--- config.mk ---
export PLATFORM = ihp-sg13g2
export DESIGN_NAME = adc_capture_ctrl
export DESIGN_NICKNAME = d
export VERILOG_FILES = /design/src/rtl/adc_capture_ctrl.sv
export SDC_FILE = /design/constraint.sdc
export NUM_CORES = 1
export LEC_CHECK = 0
export BUFFER_PORTS_ARGS = -buffer_cell sg13g2_buf_2
export CAP_MARGIN = 10
export CORE_UTILIZATION = 60
export DETAILED_ROUTE_END_ITERATION = 12
export PLACE_DENSITY_LB_ADDON = 0.3
export SLEW_MARGIN = 20
export SYNTH_ARGS = -nofsm -noshare
export SYNTH_HDL_FRONTEND = slang
export SYNTH_SLANG_ARGS = --single-unit
--- constraint.sdc ---
create_clock -name adc_data_clk -period 3.2 [get_ports adc_data_clk]
set_input_delay 0.32 -clock adc_data_clk [delete_from_list [all_inputs] [get_ports adc_data_clk]]
set_output_delay 0.32 -clock adc_data_clk [all_outputs]
set_load 0.05 [all_outputs]
--- src/rtl/adc_capture_ctrl.sv ---
// ADC capture controller: gates deserialised samples into the FIFO write port.
// Supports channel masking, counted/continuous capture, decimation, overflow.
module adc_capture_ctrl #(
    parameter int NUM_CH   = 2,
    parameter int SAMPLE_W = 16,
    parameter int CNT_W    = 24,
    parameter int DECIM_W  = 8
) (
    input  logic                         adc_data_clk,
    input  logic                         reset,
    input  logic [NUM_CH*SAMPLE_W-1:0]   adc_data,
    input  logic                         adc_data_valid,
    input  logic                         front_end_ready,
    input  logic                         arm,
    input  logic                         abort,
    input  logic                         cont_mode,
    input  logic [CNT_W-1:0]             capture_len,
    input  logic [DECIM_W-1:0]           decim,
    input  logic [NUM_CH-1:0]            ch_enable,
    input  logic                         fifo_prog_full,
    input  logic                         fifo_wr_rst_busy,
    output logic [NUM_CH*SAMPLE_W-1:0]   fifo_din,
    output logic                         fifo_wr_en,
    output logic                         busy,
    output logic                         done,
    output logic                         overflow,
    output logic [CNT_W-1:0]             sample_count
);

    localparam int DW = NUM_CH * SAMPLE_W;

    typedef enum logic [1:0] {
        S_IDLE,
        S_ARMED,
        S_CAP,
        S_DONE
    } state_t;

    state_t              state_q, state_d;
    logic                cont_q, cont_d;
    logic [CNT_W-1:0]    len_q, len_d;
    logic [DECIM_W-1:0]  decim_q, decim_d;
    logic [NUM_CH-1:0]   chen_q, chen_d;
    logic [DECIM_W-1:0]  dec_q, dec_d;
    logic [CNT_W-1:0]    cnt_q, cnt_d;
    logic                ovf_q, ovf_d;
    logic                wr_q, wr_d;
    logic [DW-1:0]       din_q, din_d;
    logic                busy_q, busy_d;
    logic                done_q, done_d;

    logic [DW-1:0]       masked;
    logic                wr_ok;
    logic [CNT_W-1:0]    cnt_inc;

    assign wr_ok   = !fifo_prog_full && !fifo_wr_rst_busy && front_end_ready;
    assign cnt_inc = cnt_q + CNT_W'(1);

    // Zero the lanes of disabled channels using the latched enable mask.
    always_comb begin
        masked = '0;
        for (int k = 0; k < NUM_CH; k++) begin
            if (chen_q[k]) begin
                masked[k*SAMPLE_W +: SAMPLE_W] = adc_data[k*SAMPLE_W +: SAMPLE_W];
            end
        end
    end

    // Next-state logic for the capture FSM, decimation and write datapath.
    always_comb begin
        state_d = state_q;
        cont_d  = cont_q;
        len_d   = len_q;
        decim_d = decim_q;
        chen_d  = chen_q;
        dec_d   = dec_q;
        cnt_d   = cnt_q;
        ovf_d   = ovf_q;
        wr_d    = 1'b0;
        din_d   = din_q;
        if (abort) begin
            state_d = S_IDLE;
        end else begin
            unique case (state_q)
                S_IDLE, S_DONE: begin
                    if (arm) begin
                        cont_d  = cont_mode;
                        len_d   = capture_len;
                        decim_d = decim;
                        chen_d  = ch_enable;
                        cnt_d   = '0;
                        ovf_d   = 1'b0;
                        dec_d   = '0;
                        state_d = S_ARMED;
                    end
                end
                S_ARMED: begin
                    if (front_end_ready && !fifo_wr_rst_busy) begin
                        if (!cont_q && len_q == '0) begin
                            state_d = S_DONE;
                        end else begin
                            state_d = S_CAP;
                        end
                    end
                end
                S_CAP: begin
                    if (adc_data_valid) begin
                        if (dec_q == '0) begin
                            dec_d = decim_q;
                            if (wr_ok) begin
                                wr_d  = 1'b1;
                                din_d = masked;
                                if (cont_q) begin
                                    if (cnt_q != '1) begin
                                        cnt_d = cnt_inc;
                                    end
                                end else begin
                                    cnt_d = cnt_inc;
                                    if (cnt_inc == len_q) begin
                                        state_d = S_DONE;
                                    end
                                end
                            end else begin
                                ovf_d = 1'b1;
                            end
                        end else begin
                            dec_d = dec_q - DECIM_W'(1);
                        end
                    end
                end
                default: state_d = S_IDLE;
            endcase
        end
        busy_d = (state_d == S_ARMED) || (state_d == S_CAP);
        done_d = (state_d == S_DONE);
    end

    // Register FSM state, shadow config, counters and all outputs.
    always_ff @(posedge adc_data_clk) begin
        if (reset) begin
            state_q <= S_IDLE;
            cont_q  <= 1'b0;
            len_q   <= '0;
            decim_q <= '0;
            chen_q  <= '0;
            dec_q   <= '0;
            cnt_q   <= '0;
            ovf_q   <= 1'b0;
            wr_q    <= 1'b0;
            din_q   <= '0;
            busy_q  <= 1'b0;
            done_q  <= 1'b0;
        end else begin
            state_q <= state_d;
            cont_q  <= cont_d;
            len_q   <= len_d;
            decim_q <= decim_d;
            chen_q  <= chen_d;
            dec_q   <= dec_d;
            cnt_q   <= cnt_d;
            ovf_q   <= ovf_d;
            wr_q    <= wr_d;
            din_q   <= din_d;
            busy_q  <= busy_d;
            done_q  <= done_d;
        end
    end

    assign fifo_din     = din_q;
    assign fifo_wr_en   = wr_q;
    assign busy         = busy_q;
    assign done         = done_q;
    assign overflow     = ovf_q;
    assign sample_count = cnt_q;

endmodule

# After elaboration in Yosys (flattened, before gate mapping)
# Cells that the tools add are included.
[totals]
regBits = 105
latchBits = 0
mem_bits_rw = 0
mem_bits_ro = 0
in_bits = 75
memories = 0
[classes]
add_sub_neg = 2
mul = 0
div_mod_pow = 0
magnitude_cmp = 0
n_eq_ne = 14
shift = 0
n_mux = 29
bitwise_logic = 4
n_reduce_logical = 19
[ops]
columns = ["cell", "n"]
rows = [
  ["24-bit 2-to-1 mux", 6],
  ["24-bit case mux with 2 select lines", 1],
  ["16-bit 2-to-1 mux", 2],
  ["24-bit by 1-bit adder with 24-bit output, second input constant", 1],
  ["24-bit == test", 1],
  ["24-bit zero test", 1],
  ["8-bit 2-to-1 mux", 3],
  ["24-bit != test, second input constant", 1],
  ["2-bit 2-to-1 mux", 8],
  ["8-bit case mux with 2 select lines", 1],
  ["2-bit != test, second input constant", 5],
  ["2-bit == test, second input constant", 4],
  ["8-bit zero test", 1],
  ["8-bit by 1-bit subtractor with 8-bit output, second input constant", 1],
  ["7-bit AND reduction", 1],
  ["1-bit 2-to-1 mux", 6],
  ["2-bit case mux with 3 select lines", 1],
  ["6-bit AND reduction", 1],
  ["5-bit AND reduction", 1],
  ["5-bit OR reduction", 1],
  ["2-bit by 1-bit == test with 1-bit output, second input constant", 2],
  ["1-bit logical AND", 4],
  ["1-bit inverter", 4],
  ["4-bit AND reduction", 1],
  ["8 further kinds", 10],
]

# Longest topological paths before layout
# Gate-level depths: netlist of the first run.
[logic_depth]
word_depth = 11
ltp_mapped = 11
depth_no_buf = 8

# Worst setup path before layout of the first run
# Ideal clock, no wire load.
[synth_timing]
path_type = "reg-to-reg"
start = "register cnt_q[2], in the netlist sample_count[2]"
end = "register busy_q, in the netlist busy"
setup_ns = 0.122
arrival_time_ns = 1.820
required_time_ns = 3.078
path_slack_ns = 1.258
path_stages_with_launch = 12
synth_period_minus_slack_ns = 1.942
cell_sequence = "dfrbpq_1 > buf_4 > and3_1 > buf_1 > and3_1 > buf_1 > a22oi_1 > a21o_1 > or4_1 > or4_1 > o21ai_1 > mux2_1"
[synth_between]
elab_chain_cells = 11
elab_cells_between_ends = 12
cone_classes = "add/sub: 1; eq/ne: 3; mux: 7; reduce/logical: 1"
[synth_rtl]
columns = ["element", "line_no", "text"]
rows = [
  ["from (decl)", "45", "logic [CNT_W-1:0] cnt_q, cnt_d;"],
  ["from (signal assigned)", "160", "cnt_q <= cnt_d;"],
  ["24-bit by 1-bit adder with 24-bit output (*)", "57", "assign cnt_inc = cnt_q + CNT_W'(1);"],
  ["24-bit == test (*)", "119", "if (cnt_inc == len_q) begin"],
  ["2-bit 2-to-1 mux (*)", "119", ""],
  ["2-bit 2-to-1 mux (*)", "113", "if (cont_q) begin"],
  ["2-bit 2-to-1 mux (*)", "110", "if (wr_ok) begin"],
  ["2-bit 2-to-1 mux (*)", "108", "if (dec_q == '0) begin"],
  ["2-bit 2-to-1 mux (*)", "107", "if (adc_data_valid) begin"],
  ["2-bit case mux with 3 select lines (*)", "84", "unique case (state_q)"],
  ["2-bit 2-to-1 mux (*)", "81", "if (abort) begin"],
  ["2-bit by 1-bit == test with 1-bit output / 2-bit == test (equally long branches)", "134", "busy_d = (state_d == S_ARMED) || (state_d == S_CAP);"],
  ["1-bit logical OR (*)", "134", ""],
  ["to (signal assigned)", "164", "busy_q <= busy_d;"],
  ["to (decl)", "49", "logic busy_q, busy_d;"],
]
# Mark *: on every way between the ends. The rest lies on a longest branch, timed or not.
# A chain may end at the register's enable or synchronous reset.

# Worst setup path after layout of the first run
[layout_timing]
start = "register state_q[1]"
end = "register cnt_q[9], in the netlist sample_count[9]"
[layout_between]
elab_chain_cells = 4
elab_cells_between_ends = 12
cone_classes = "eq/ne: 7; mux: 1; reduce/logical: 4"
[layout_rtl]
columns = ["element", "line_no", "text"]
rows = [
  ["from (decl)", "39", "state_t state_q, state_d;"],
  ["from (signal assigned)", "154", "state_q <= state_d;"],
  ["2-bit == test / 2-bit zero test (equally long branches)", "84", ""],
  ["2-bit OR reduction", "84", ""],
  ["2-bit != test (no line) / 2-bit nonzero test (equally long branches)", "n/a", ""],
  ["7-bit AND reduction (no line)", "n/a", ""],
]
# Parallel ways exist; a longest one is shown, timed or not.

==> results of run 1 <==
[cells by family (layout without fill, tap and decap cells)]
group,count (synthesis),count (layout)
xor gates and xnor gates,25,25
buffers and inverters,87,237
muxes,1,1
other,1,105
and+or+nand+nor,343,343
AOI/OAI and AO/OA,180,180
DFF,105,105
[worst register-to-register path: stages (launching register included)]
cell and delay (ps):
dfrbpq_1 240, nor2b_1 270, nand2_1 180, nor2_1 400
nand2_1 400, a21o_1 260, inv_1 180, nand4_1 160
a21oi_1 100
[worst max-delay path by stage]
| stage | start | endpoint | cells after the start |
|---|---|---|---|
| floorplan | sample_count[2] | busy | 11 |
| global placement | state_q[1] | sample_count[6] | 8 |
| detailed placement | state_q[1] | sample_count[18] | 9 |
| CTS | state_q[1] | sample_count[18] | 9 |
| global route | state_q[1] | sample_count[18] | 9 |
| finish | state_q[1] | sample_count[9] | 8 |
[stage by stage]
step	setup WS [ps]	area (µm²)	util, %	hold WS, ps	total power (µW)
2_1_floorplan	1258	11640	-	277.7	1914
3_3_place_gp	1050	12750	71.72	278.9	1969
3_5_place_dp	1001	12750	71.72	277.9	1975
4_1_cts	971.4	13180	74.14	137.4	2678
5_1_grt	709.5	13180	74.14	121.7	2744
6_report	882.9	13180	74.14	154.3	2673
[layout make-up]
type | count | area [µm²]
fill | 853 | 4598
clock inverter | 7 | 38.10
inverter | 19 | 103.4
timing repair buffer | 194 | 1651
multi-input combinational | 549 | 5093
clock buffer | 17 | 391.9
tie | 105 | 762.0
sequential | 105 | 5144
[power groups by stage]
stage | Sequential (µW) | Combinational (µW) | Clock [µW]
final | 1820 | 144 | 713
after CTS | 1810 | 140 | 723
after detailed placement | 1840 | 139 | 0
after global routing | 1820 | 160 | 769
after floorplan | 1830 | 85.5 | 0
after global placement | 1830 | 135 | 0
[metal layers]
layer,GRT usage (%),vias up
Metal5,0,-
Metal4,0.5062,10
Metal2,30.30,2690
Metal3,17.21,283
Metal1,-,3030
[flip-flops by register name (all words and copies together), names as in the netlist, 2 cells and up]
name          count
sample_count     24
dec_q             8
state_q           2
len_q            24
decim_q           8
chen_q            2
fifo_din         32
[synth_stat cells, drive strengths merged, types with 14 or more instances]
| cell | count | area, µm² |
|---|---|---|
| a21oi | 111 | 1007 |
| buf | 68 | 537.1 |
| dfrbpq | 105 | 5144 |
| inv | 19 | 103.4 |
| nand2 | 125 | 907.2 |
| nand2b | 16 | 145.2 |
| nand3 | 50 | 453.6 |
| nor2 | 49 | 355.6 |
| nor2b | 14 | 127.0 |
| nor3 | 20 | 196.0 |
| o21ai | 42 | 381.0 |
| xnor2 | 15 | 217.7 |
[cells in the final DEF, fill, tap and decap left out, types with 2 or more instances in the layout]
cell,n
a21o_1,10
a21oi_1,111
a221oi_1,6
a22oi_1,11
and2_1,10
and3_1,5
and4_1,7
buf_1,60
buf_2,134
buf_8,16
dfrbpq_1,105
inv_1,26
nand2_1,125
nand2b_1,16
nand3_1,50
nand3b_1,9
nand4_1,13
nor2_1,49
nor2b_1,14
nor3_1,18
nor3_2,2
nor4_1,13
o21ai_1,42
or2_1,3
or3_1,2
or4_1,6
tiehi,105
xnor2_1,15
xor2_1,10
==> impl_metrics.py, run 1 <==
metrics = {
    "yosys": {
        "synth_compound_area_share_pct": 15.82,
        "synth.cell_area_mm2": 0.01088,
        "synth_comb_area_leader": "simple AND/OR/NAND/NOR gates",
        "syn_avg_cell_area_um2": 14.67,
        "yosys-mux-area-fraction_pct": 0.1667,
        "ys.flop_type": "dfrbpq_1",
        "synth-simple-area-share_pct": 27.47,
        "yosysWarningCount": 1,
        "syn_inst": 742,
        "synth.distinct_cells": 31,
        "synth-seq-cells": 105,
        "ys_seq_area_share_pct": 47.26,
        "synth_xor_xnor_area_share_pct": 3.334,
    },
    "clock_tree": {
        "cts_tree": "built",
        "cts_buffers": 17,
        "clock-root-buffer": "buf_4",
        "post-cts-setup-buffers": 0,
        "hold_buffers": 0,
        "htree_levels": 4,
        "cts_num_sinks": 105,
        "clkTransAtPathRegs_ps": 40,
        "clk_latency_ps": 340,
        "clk_path_buf_depth": 2,
        "cts_resized": 0,
    },
    "cells_and_area": {
        "drive_gt1_share_pct": 15.46,
        "area_growth_pct": 21.12,
        "antennaDiodeCount": 0,
        "nets": 1066,
        "layout.cells.non_filler": 996,
    },
    "power": {
        "p_switching_uw": 431.2,
        "power-per-cell-area_mw_per_mm2": 202.7,
        "ir_drop_v": 0.003850,
        "p_leak_uw": 0.3455,
        "internal-power_uw": 2241,
        "pwr-share-seq_pct": 67.9,
        "clockPowerShare_pct": 26.7,
        "combPwrFrac_pct": 5.4,
        "swShare_pct": 16.13,
    },
    "global_routing": {
        "antenna_found_initial": 0,
        "grt_first_pass_wirelength_um": 38910,
        "grt-ovfl-total": 0,
        "grt.total_usage_pct": 11.63,
        "grt_pass1_vias": 5988,
        "grt_start_max_net_pins": 17,
    },
    "timing": {
        "rsz0062_at_grt": "no",
        "period_needed_ps": 2317,
        "fin_crit_sh_pct": 72.41,
        "fin_skew_ps": 6.416,
        "finalHoldViolations": 0,
        "max_freq_mhz": 431.6,
        "finalSetupViolCount": 0,
        "worstMarginPinSlew_ps": 506.8,
        "drv_slew": 0,
        "slew_headroom_pct": 79.79,
        "drv_fanout": 1,
        "fin_setup_tns_ps": 0,
    },
    "worst_setup_path": {
        "crit_required_ps": 3410,
        "endpoint_kind": "flop",
        "cpLargestDelayFamily": "simple AND/OR/NAND/NOR gates",
        "critPathKind": "flop to flop",
        "cp_slowest_cell": "nor2_1",
        "worstPathCellList": "nor2b_1 > nand2_1 > nor2_1 > nand2_1 > a21o_1 > inv_1 > nand4_1 > a21oi_1",
        "cp.arrival_ps": 2520,
        "r2r_cells": 8,
        "slowest_delay_ps": 400,
        "r2r_end": "sample_count[9]",
        "r2r_slack_ps": 880,
        "path_common_cell": "nand2_1",
        "cp-start-kind": "flop",
        "timing.rr.start": "state_q[1]",
        "cp_max_fo": 8,
        "cp.buffers_inverters": 1,
    },
    "flow_run": {
        "maxCapViolations": 0,
    },
    "hold_path": {
        "hold_path.class": "input port to flop",
        "hold_end": "len_q[8]",
        "min_path_cells": 3,
        "min-delay-start": "capture_len[8]",
    },
    "routing": {
        "drc_errors": 0,
        "dr_wl_metal4_um": 1530,
        "totalWireLength_um": 25100,
        "drtIter0Drc": 362,
        "wl_per_cell_um": 25.20,
        "top_layer": "Metal5",
        "num_vias": 6013,
        "drt-pass1-iter-count": 4,
        "wl_metal2_um": 13180,
        "viasPerCell": 6.037,
        "wl_metal3_um": 10340,
        "detail-route-antenna-nets": 0,
    },
    "floorplan": {
        "core_mm2": 0.01778,
        "start_util_pct": 61.21,
        "fp.dieW_um": 169.7,
        "die_area_mm2": 0.02879,
        "pin_count": 135,
        "rows": 35,
        "tap_cells": 0,
        "die_y_um": 169.7,
    },
    "status": {
        "outcome": "complete, but fails checks",
        "violations": "max-fanout violations",
    },
    "placed_design": {
        "portBuffers": 134,
        "place_congestion": 0.5476,
        "dp.cells": 972,
        "post-dp-hpwl_um": 20250,
    },
}
Note: power is estimated with default switching activity, not from simulation.
==> run 2, diff against run 1 <==
- CORE_UTILIZATION: 60 -> 56
- clock period: 3.2 -> 2.18 ns (I/O delays scaled with it)
==> run 2 against run 1 <==
The run still ends with max-fanout violations unresolved. Routed wire length is 0.57% higher. Utilization is 1.9 points lower. Worst setup slack worse by 650 ps. Via count is 1.8% lower. Largest power group unchanged.
==> impl_metrics.py, run 2 (synthesis results as in run 1) <==
metrics = {
    "timing": {
        "period_needed_ps": 1951,
        "drv_slew": 0,
        "fin_crit_sh_pct": 89.50,
        "setup_ws_ps": 229.0,
        "slew_headroom_pct": 84.59,
        "fin_skew_ps": 9.873,
        "fin_setup_tns_ps": 0,
        "drv_fanout": 1,
        "finalSetupViolCount": 0,
        "hold_slack_ps": 89.52,
        "rsz0062_at_grt": "no",
        "max_freq_mhz": 512.6,
        "finalHoldViolations": 0,
        "worstMarginPinSlew_ps": 386.4,
    },
    "floorplan": {
        "tap_cells": 0,
        "core_mm2": 0.01888,
        "pin_count": 135,
        "rows": 36,
        "die_area_mm2": 0.03042,
        "start_util_pct": 57.66,
        "die_y_um": 174.4,
        "fp.dieW_um": 174.4,
    },
    "routing": {
        "viasPerCell": 5.871,
        "totalWireLength_um": 25250,
        "detail-route-antenna-nets": 0,
        "drt-pass1-iter-count": 4,
        "drc_errors": 0,
        "drtIter0Drc": 353,
        "wl_per_cell_um": 25.09,
        "num_vias": 5906,
    },
    "placed_design": {
        "portBuffers": 134,
        "post-dp-hpwl_um": 20040,
        "place_congestion": 0.5639,
        "dp.cells": 982,
        "pre_cts_ws_ps": 289.0,
    },
    "worst_setup_path": {
        "cp.arrival_ps": 2130,
        "crit_required_ps": 2360,
        "timing.rr.start": "sample_count[4]",
        "endpoint_kind": "flop",
        "cp-start-kind": "flop",
        "critPathKind": "flop to flop",
        "cp_max_fo": 7,
        "cp-startpoint": "sample_count[4]",
    },
    "flow_run": {
        "maxCapViolations": 0,
    },
    "clock_tree": {
        "cts_resized": 0,
        "clk_path_buf_depth": 2,
        "clk_latency_ps": 300,
        "cts_num_sinks": 105,
        "cts_tree": "built",
        "cts_buffers": 17,
        "htree_levels": 4,
        "hold_buffers": 0,
        "clock-root-buffer": "buf_8",
        "clkTransAtPathRegs_ps": 30,
        "post-cts-setup-buffers": 0,
    },
    "status": {
        "outcome": "complete, but fails checks",
        "violations": "max-fanout violations",
    },
    "cells_and_area": {
        "antennaDiodeCount": 0,
        "layout_common_cells": "buf_2 (135), nand2_1 (125), a21oi_1 (111), dfrbpq_1 (105), tiehi (105)",
        "layout.cells.non_filler": 1006,
        "largest_reg_flops": 32,
        "finish.utilization_pct": 72.21,
        "nets": 1076,
        "drive_gt1_share_pct": 15.51,
        "final_common_cell": "buf_2",
        "area_growth_pct": 25.24,
    },
    "global_routing": {
        "grt.total_usage_pct": 11.14,
        "grt_pass1_vias": 5910,
        "grt_first_pass_wirelength_um": 39150,
        "grt_start_max_net_pins": 17,
        "grt-ovfl-total": 0,
        "antenna_found_initial": 0,
    },
    "hold_path": {
        "hold_path.class": "input port to flop",
        "min-delay-start": "reset",
    },
    "power": {
        "ir_drop_v": 0.04243,
        "power-per-cell-area_mw_per_mm2": 333.8,
        "p_leak_uw": 0.3911,
    },
}
-- run 2: changes by cell type in the layout (fill, tap and decap cells not counted) --
cell    before  now
buf_16       0   16
buf_4        1    0
buf_2      134  135
buf_8       16    2
buf_1       60   68
-- run 2: power breakdown --
| part | internal [µW] | total, µW | switching, µW |
|---|---|---|---|
| clock network | 1110 | 1660 | 555 |
| registers | 2650 | 2670 | 25.2 |
| logic | 89.5 | 216 | 126 |
| total | 3840 | 4550 | 706 |
-- run 2: path summary, 6_finish.rpt --
check | end | slack (ps) | depth (start not counted)
worst min-delay path | fifo_din[8] | 90 | 2
worst max register to register | busy | 230 | 8
worst max-delay path | busy | 230 | 8
worst min register to register | fifo_din[7] | 290 | 2
-- run 2: final cells by class --
cell class | count | area (µm²)
clock buffer | 17 | 749.3
clock inverter | 7 | 38.10
fill | 947 | 5245
inverter | 19 | 103.4
multi-input combinational | 549 | 5093
sequential | 105 | 5144
tie | 105 | 762.0
timing repair buffer | 204 | 1742
-- run 2: routing by layer --
layer	GRT usage, %	vias to the layer above	wire (µm)
Metal5	0	-	37
Metal4	0.1933	6	1113
Metal3	18.15	189	11470
Metal2	27.23	2658	12620
Metal1	-	3053	-
-- run 2: metrics by stage --
step,power [µW],cell area [µm²]
global route,4670,13630
detailed placement,2903,12840
CTS,4568,13630
floorplan,2809,11640
finish,4550,13630
global placement,2899,12840
-- run 2: critical path, cell delays in order (launching register included) --
cell      delay, ps
dfrbpq_1        260
nand4_1         360
nor2_1          230
xnor2_1         110
nor4_1          160
nand2_1          90
or4_1           230
o21ai_1         190
mux2_1          200
==> run 3, diff against run 2 <==
- CAP_MARGIN: 10 -> 20
- CORE_UTILIZATION: 56 -> 51
- clock period: 2.18 -> 1.7 ns (I/O delays scaled with it)
==> run 3 against run 2 <==
The run still ends with max-fanout violations unresolved. Count of clock-buffer cells in the layout rose by 8. Sequential share of layout area is 1.4 points lower. Maximum frequency rose by 18%. Clock skew rose by 4.4 ps. Clock power increased by 34%. Via count rose by 1.6%. Utilization is 4.1 points lower. Final area rose by 4.4%. Flip-flop and latch count did not move. Global-route usage decreased by 0.56 points. Final cell count up 5.8%. Critical path type unchanged.
==> impl_metrics.py, run 3 (synthesis results as in run 1) <==
metrics = {
    "status": {
        "outcome": "complete, but fails checks",
        "violations": "max-fanout violations",
    },
    "routing": {
        "viasPerCell": 5.637,
        "drt-pass1-iter-count": 4,
        "drc_errors": 0,
        "detail-route-antenna-nets": 0,
        "drtIter0Drc": 407,
        "wl_per_cell_um": 24.08,
        "num_vias": 5998,
        "totalWireLength_um": 25630,
    },
    "cells_and_area": {
        "finish.utilization_pct": 68.09,
        "seq_area_mm2": 0.005175,
        "multi_input_area_mm2": 0.005155,
        "largest_reg_flops": 32,
        "nFillCells": 1100,
        "drive_gt1_share_pct": 19.36,
        "layout_common_cells": "buf_2 (150), nand2_1 (124), a21oi_1 (110), tiehi (105), buf_1 (105)",
        "layout.cells.non_filler": 1064,
        "antennaDiodeCount": 0,
        "area_growth_pct": 30.69,
        "nets": 1126,
        "final_common_cell": "buf_2",
    },
    "worst_setup_path": {
        "r2r_slack_ps": 40,
        "cp_slowest_cell": "xor2_1",
        "worstPathCellList": "buf_2 > xor2_1 > nor2_1 > a22oi_1 > nand3b_1 > or4_1 > or4_1 > o21ai_1 > mux2_1",
        "slowest_delay_ps": 210,
        "cp_max_fo": 8,
        "cp.arrival_ps": 1830,
        "crit_required_ps": 1870,
        "path_common_cell": "or4_1",
        "critPathKind": "flop to flop",
        "cp-start-kind": "flop",
        "endpoint_kind": "flop",
    },
    "power": {
        "swShare_pct": 15.80,
        "internal-power_uw": 4989,
        "p_switching_uw": 936.1,
        "power-per-cell-area_mw_per_mm2": 416.6,
        "total_power_uw": 5925,
        "ir_drop_v": 0.01775,
        "combPwrFrac_pct": 4.9,
        "p_leak_uw": 0.4834,
        "clockPowerShare_pct": 37.4,
        "pwr-share-seq_pct": 57.7,
    },
    "timing": {
        "drv_slew": 0,
        "fin_skew_ps": 14.26,
        "rsz0062_at_grt": "yes",
        "fin_crit_sh_pct": 97.64,
        "max_freq_mhz": 602.4,
        "slew_headroom_pct": 91.16,
        "drv_fanout": 1,
        "period_needed_ps": 1660,
        "worstMarginPinSlew_ps": 221.7,
        "finalSetupViolCount": 0,
        "finalHoldViolations": 0,
    },
    "floorplan": {
        "start_util_pct": 52.10,
        "core_mm2": 0.02089,
        "rows": 38,
        "pin_count": 135,
        "die_y_um": 181.1,
        "die_area_mm2": 0.03279,
        "fp.dieW_um": 181.1,
        "tap_cells": 0,
    },
    "clock_tree": {
        "cts_num_sinks": 105,
        "clk_latency_ps": 300,
        "hold_buffers": 0,
        "cts_buffers": 17,
        "cts_tree": "built",
        "clock-root-buffer": "buf_8",
        "clk_path_buf_depth": 2,
        "htree_levels": 4,
        "clkTransAtPathRegs_ps": 30,
    },
    "placed_design": {
        "place_congestion": 0.5225,
        "portBuffers": 134,
        "dp.cells": 1026,
        "post-dp-hpwl_um": 20680,
    },
    "global_routing": {
        "grt-ovfl-total": 0,
        "grt_first_pass_wirelength_um": 40430,
        "grt_start_max_net_pins": 17,
        "grt_pass1_vias": 6165,
        "antenna_found_initial": 0,
        "grt.total_usage_pct": 10.58,
    },
    "flow_run": {
        "maxCapViolations": 0,
    },
    "hold_path": {
        "hold_path.class": "input port to flop",
    },
}
-- run 3: cell count changes in the layout (fill, tap and decap cells not counted), moves of 3 or more --
cell,change
buf_4,+5
nor4_1,-3
buf_1,+37
buf_2,+15
dfrbpq_2,+17
dfrbpq_1,-17
nor4_2,+3
-- run 3: per-layer routing --
layer   up-vias  track usage (%)  wire length (µm)
Metal5        -                0                62
Metal4        8                0               962
Metal3      157            16.85             11450
Metal2     2673            26.52             13150
Metal1     3160                -                 -
-- run 3: worst max-delay path: cells and delay by family, from the launching register on --
| kind | cells | cell delay, ps |
|---|---|---|
| xor+xnor | 1 | 210 |
| simple gates | 4 | 520 |
| compound gates | 2 | 280 |
| flops | 1 | 200 |
| buf+inv | 1 | 150 |
| mux | 1 | 200 |
-- run 3: worst paths after layout --
| kind | cells after the start | from | endpoint |
|---|---|---|---|
| worst max-delay path | 9 | sample_count[17] | busy |
| worst min-delay path | 3 | decim[1] | decim_q[1] |
| worst max register to register | 9 | sample_count[17] | busy |
| worst min register to register | 2 | fifo_din[1] | fifo_din[1] |
-- run 3: repair_timing --
action	in CTS	in global routing
setup endpoints to repair	3	25
setup buffers	1	5
pin swaps	1	7
hold endpoints to repair	0	0
gates resized for setup	0	19
-- run 3: power groups by stage --
stage               clock [µW]  combinational, µW  sequential (µW)
floorplan                    0                161             3440
global placement             0                278             3450
detailed placement           0                282             3450
CTS                       2250                283             3420
global route              2340                323             3420
finish                    2220                289             3420
-- run 3: through the flow --
stage / setup WS, ps / hold slack [ps] / cell area (µm²) / setup TNS [ps]
2_1_floorplan: -36.92 / 275.8 / 11770 / -36.92
3_3_place_gp: 34.45 / 279.6 / 13250 / 0
3_5_place_dp: 11.47 / 284.7 / 13250 / 0
4_1_cts: 15.37 / 22.52 / 14110 / 0
5_1_grt: -17.42 / 14.84 / 14220 / -29.90
6_report: 40.04 / 39.49 / 14220 / 0
-- run 3: layout make-up --
class                           count  share of cell area (%)
Sequential cell                   105                   36.38
Clock inverter                      7                  0.2679
Clock buffer                       25                   5.676
Inverter                           19                  0.7270
Tie cell                          105                   5.357
Multi-Input combinational cell    549                   36.24
Timing Repair Buffer              254                   15.36
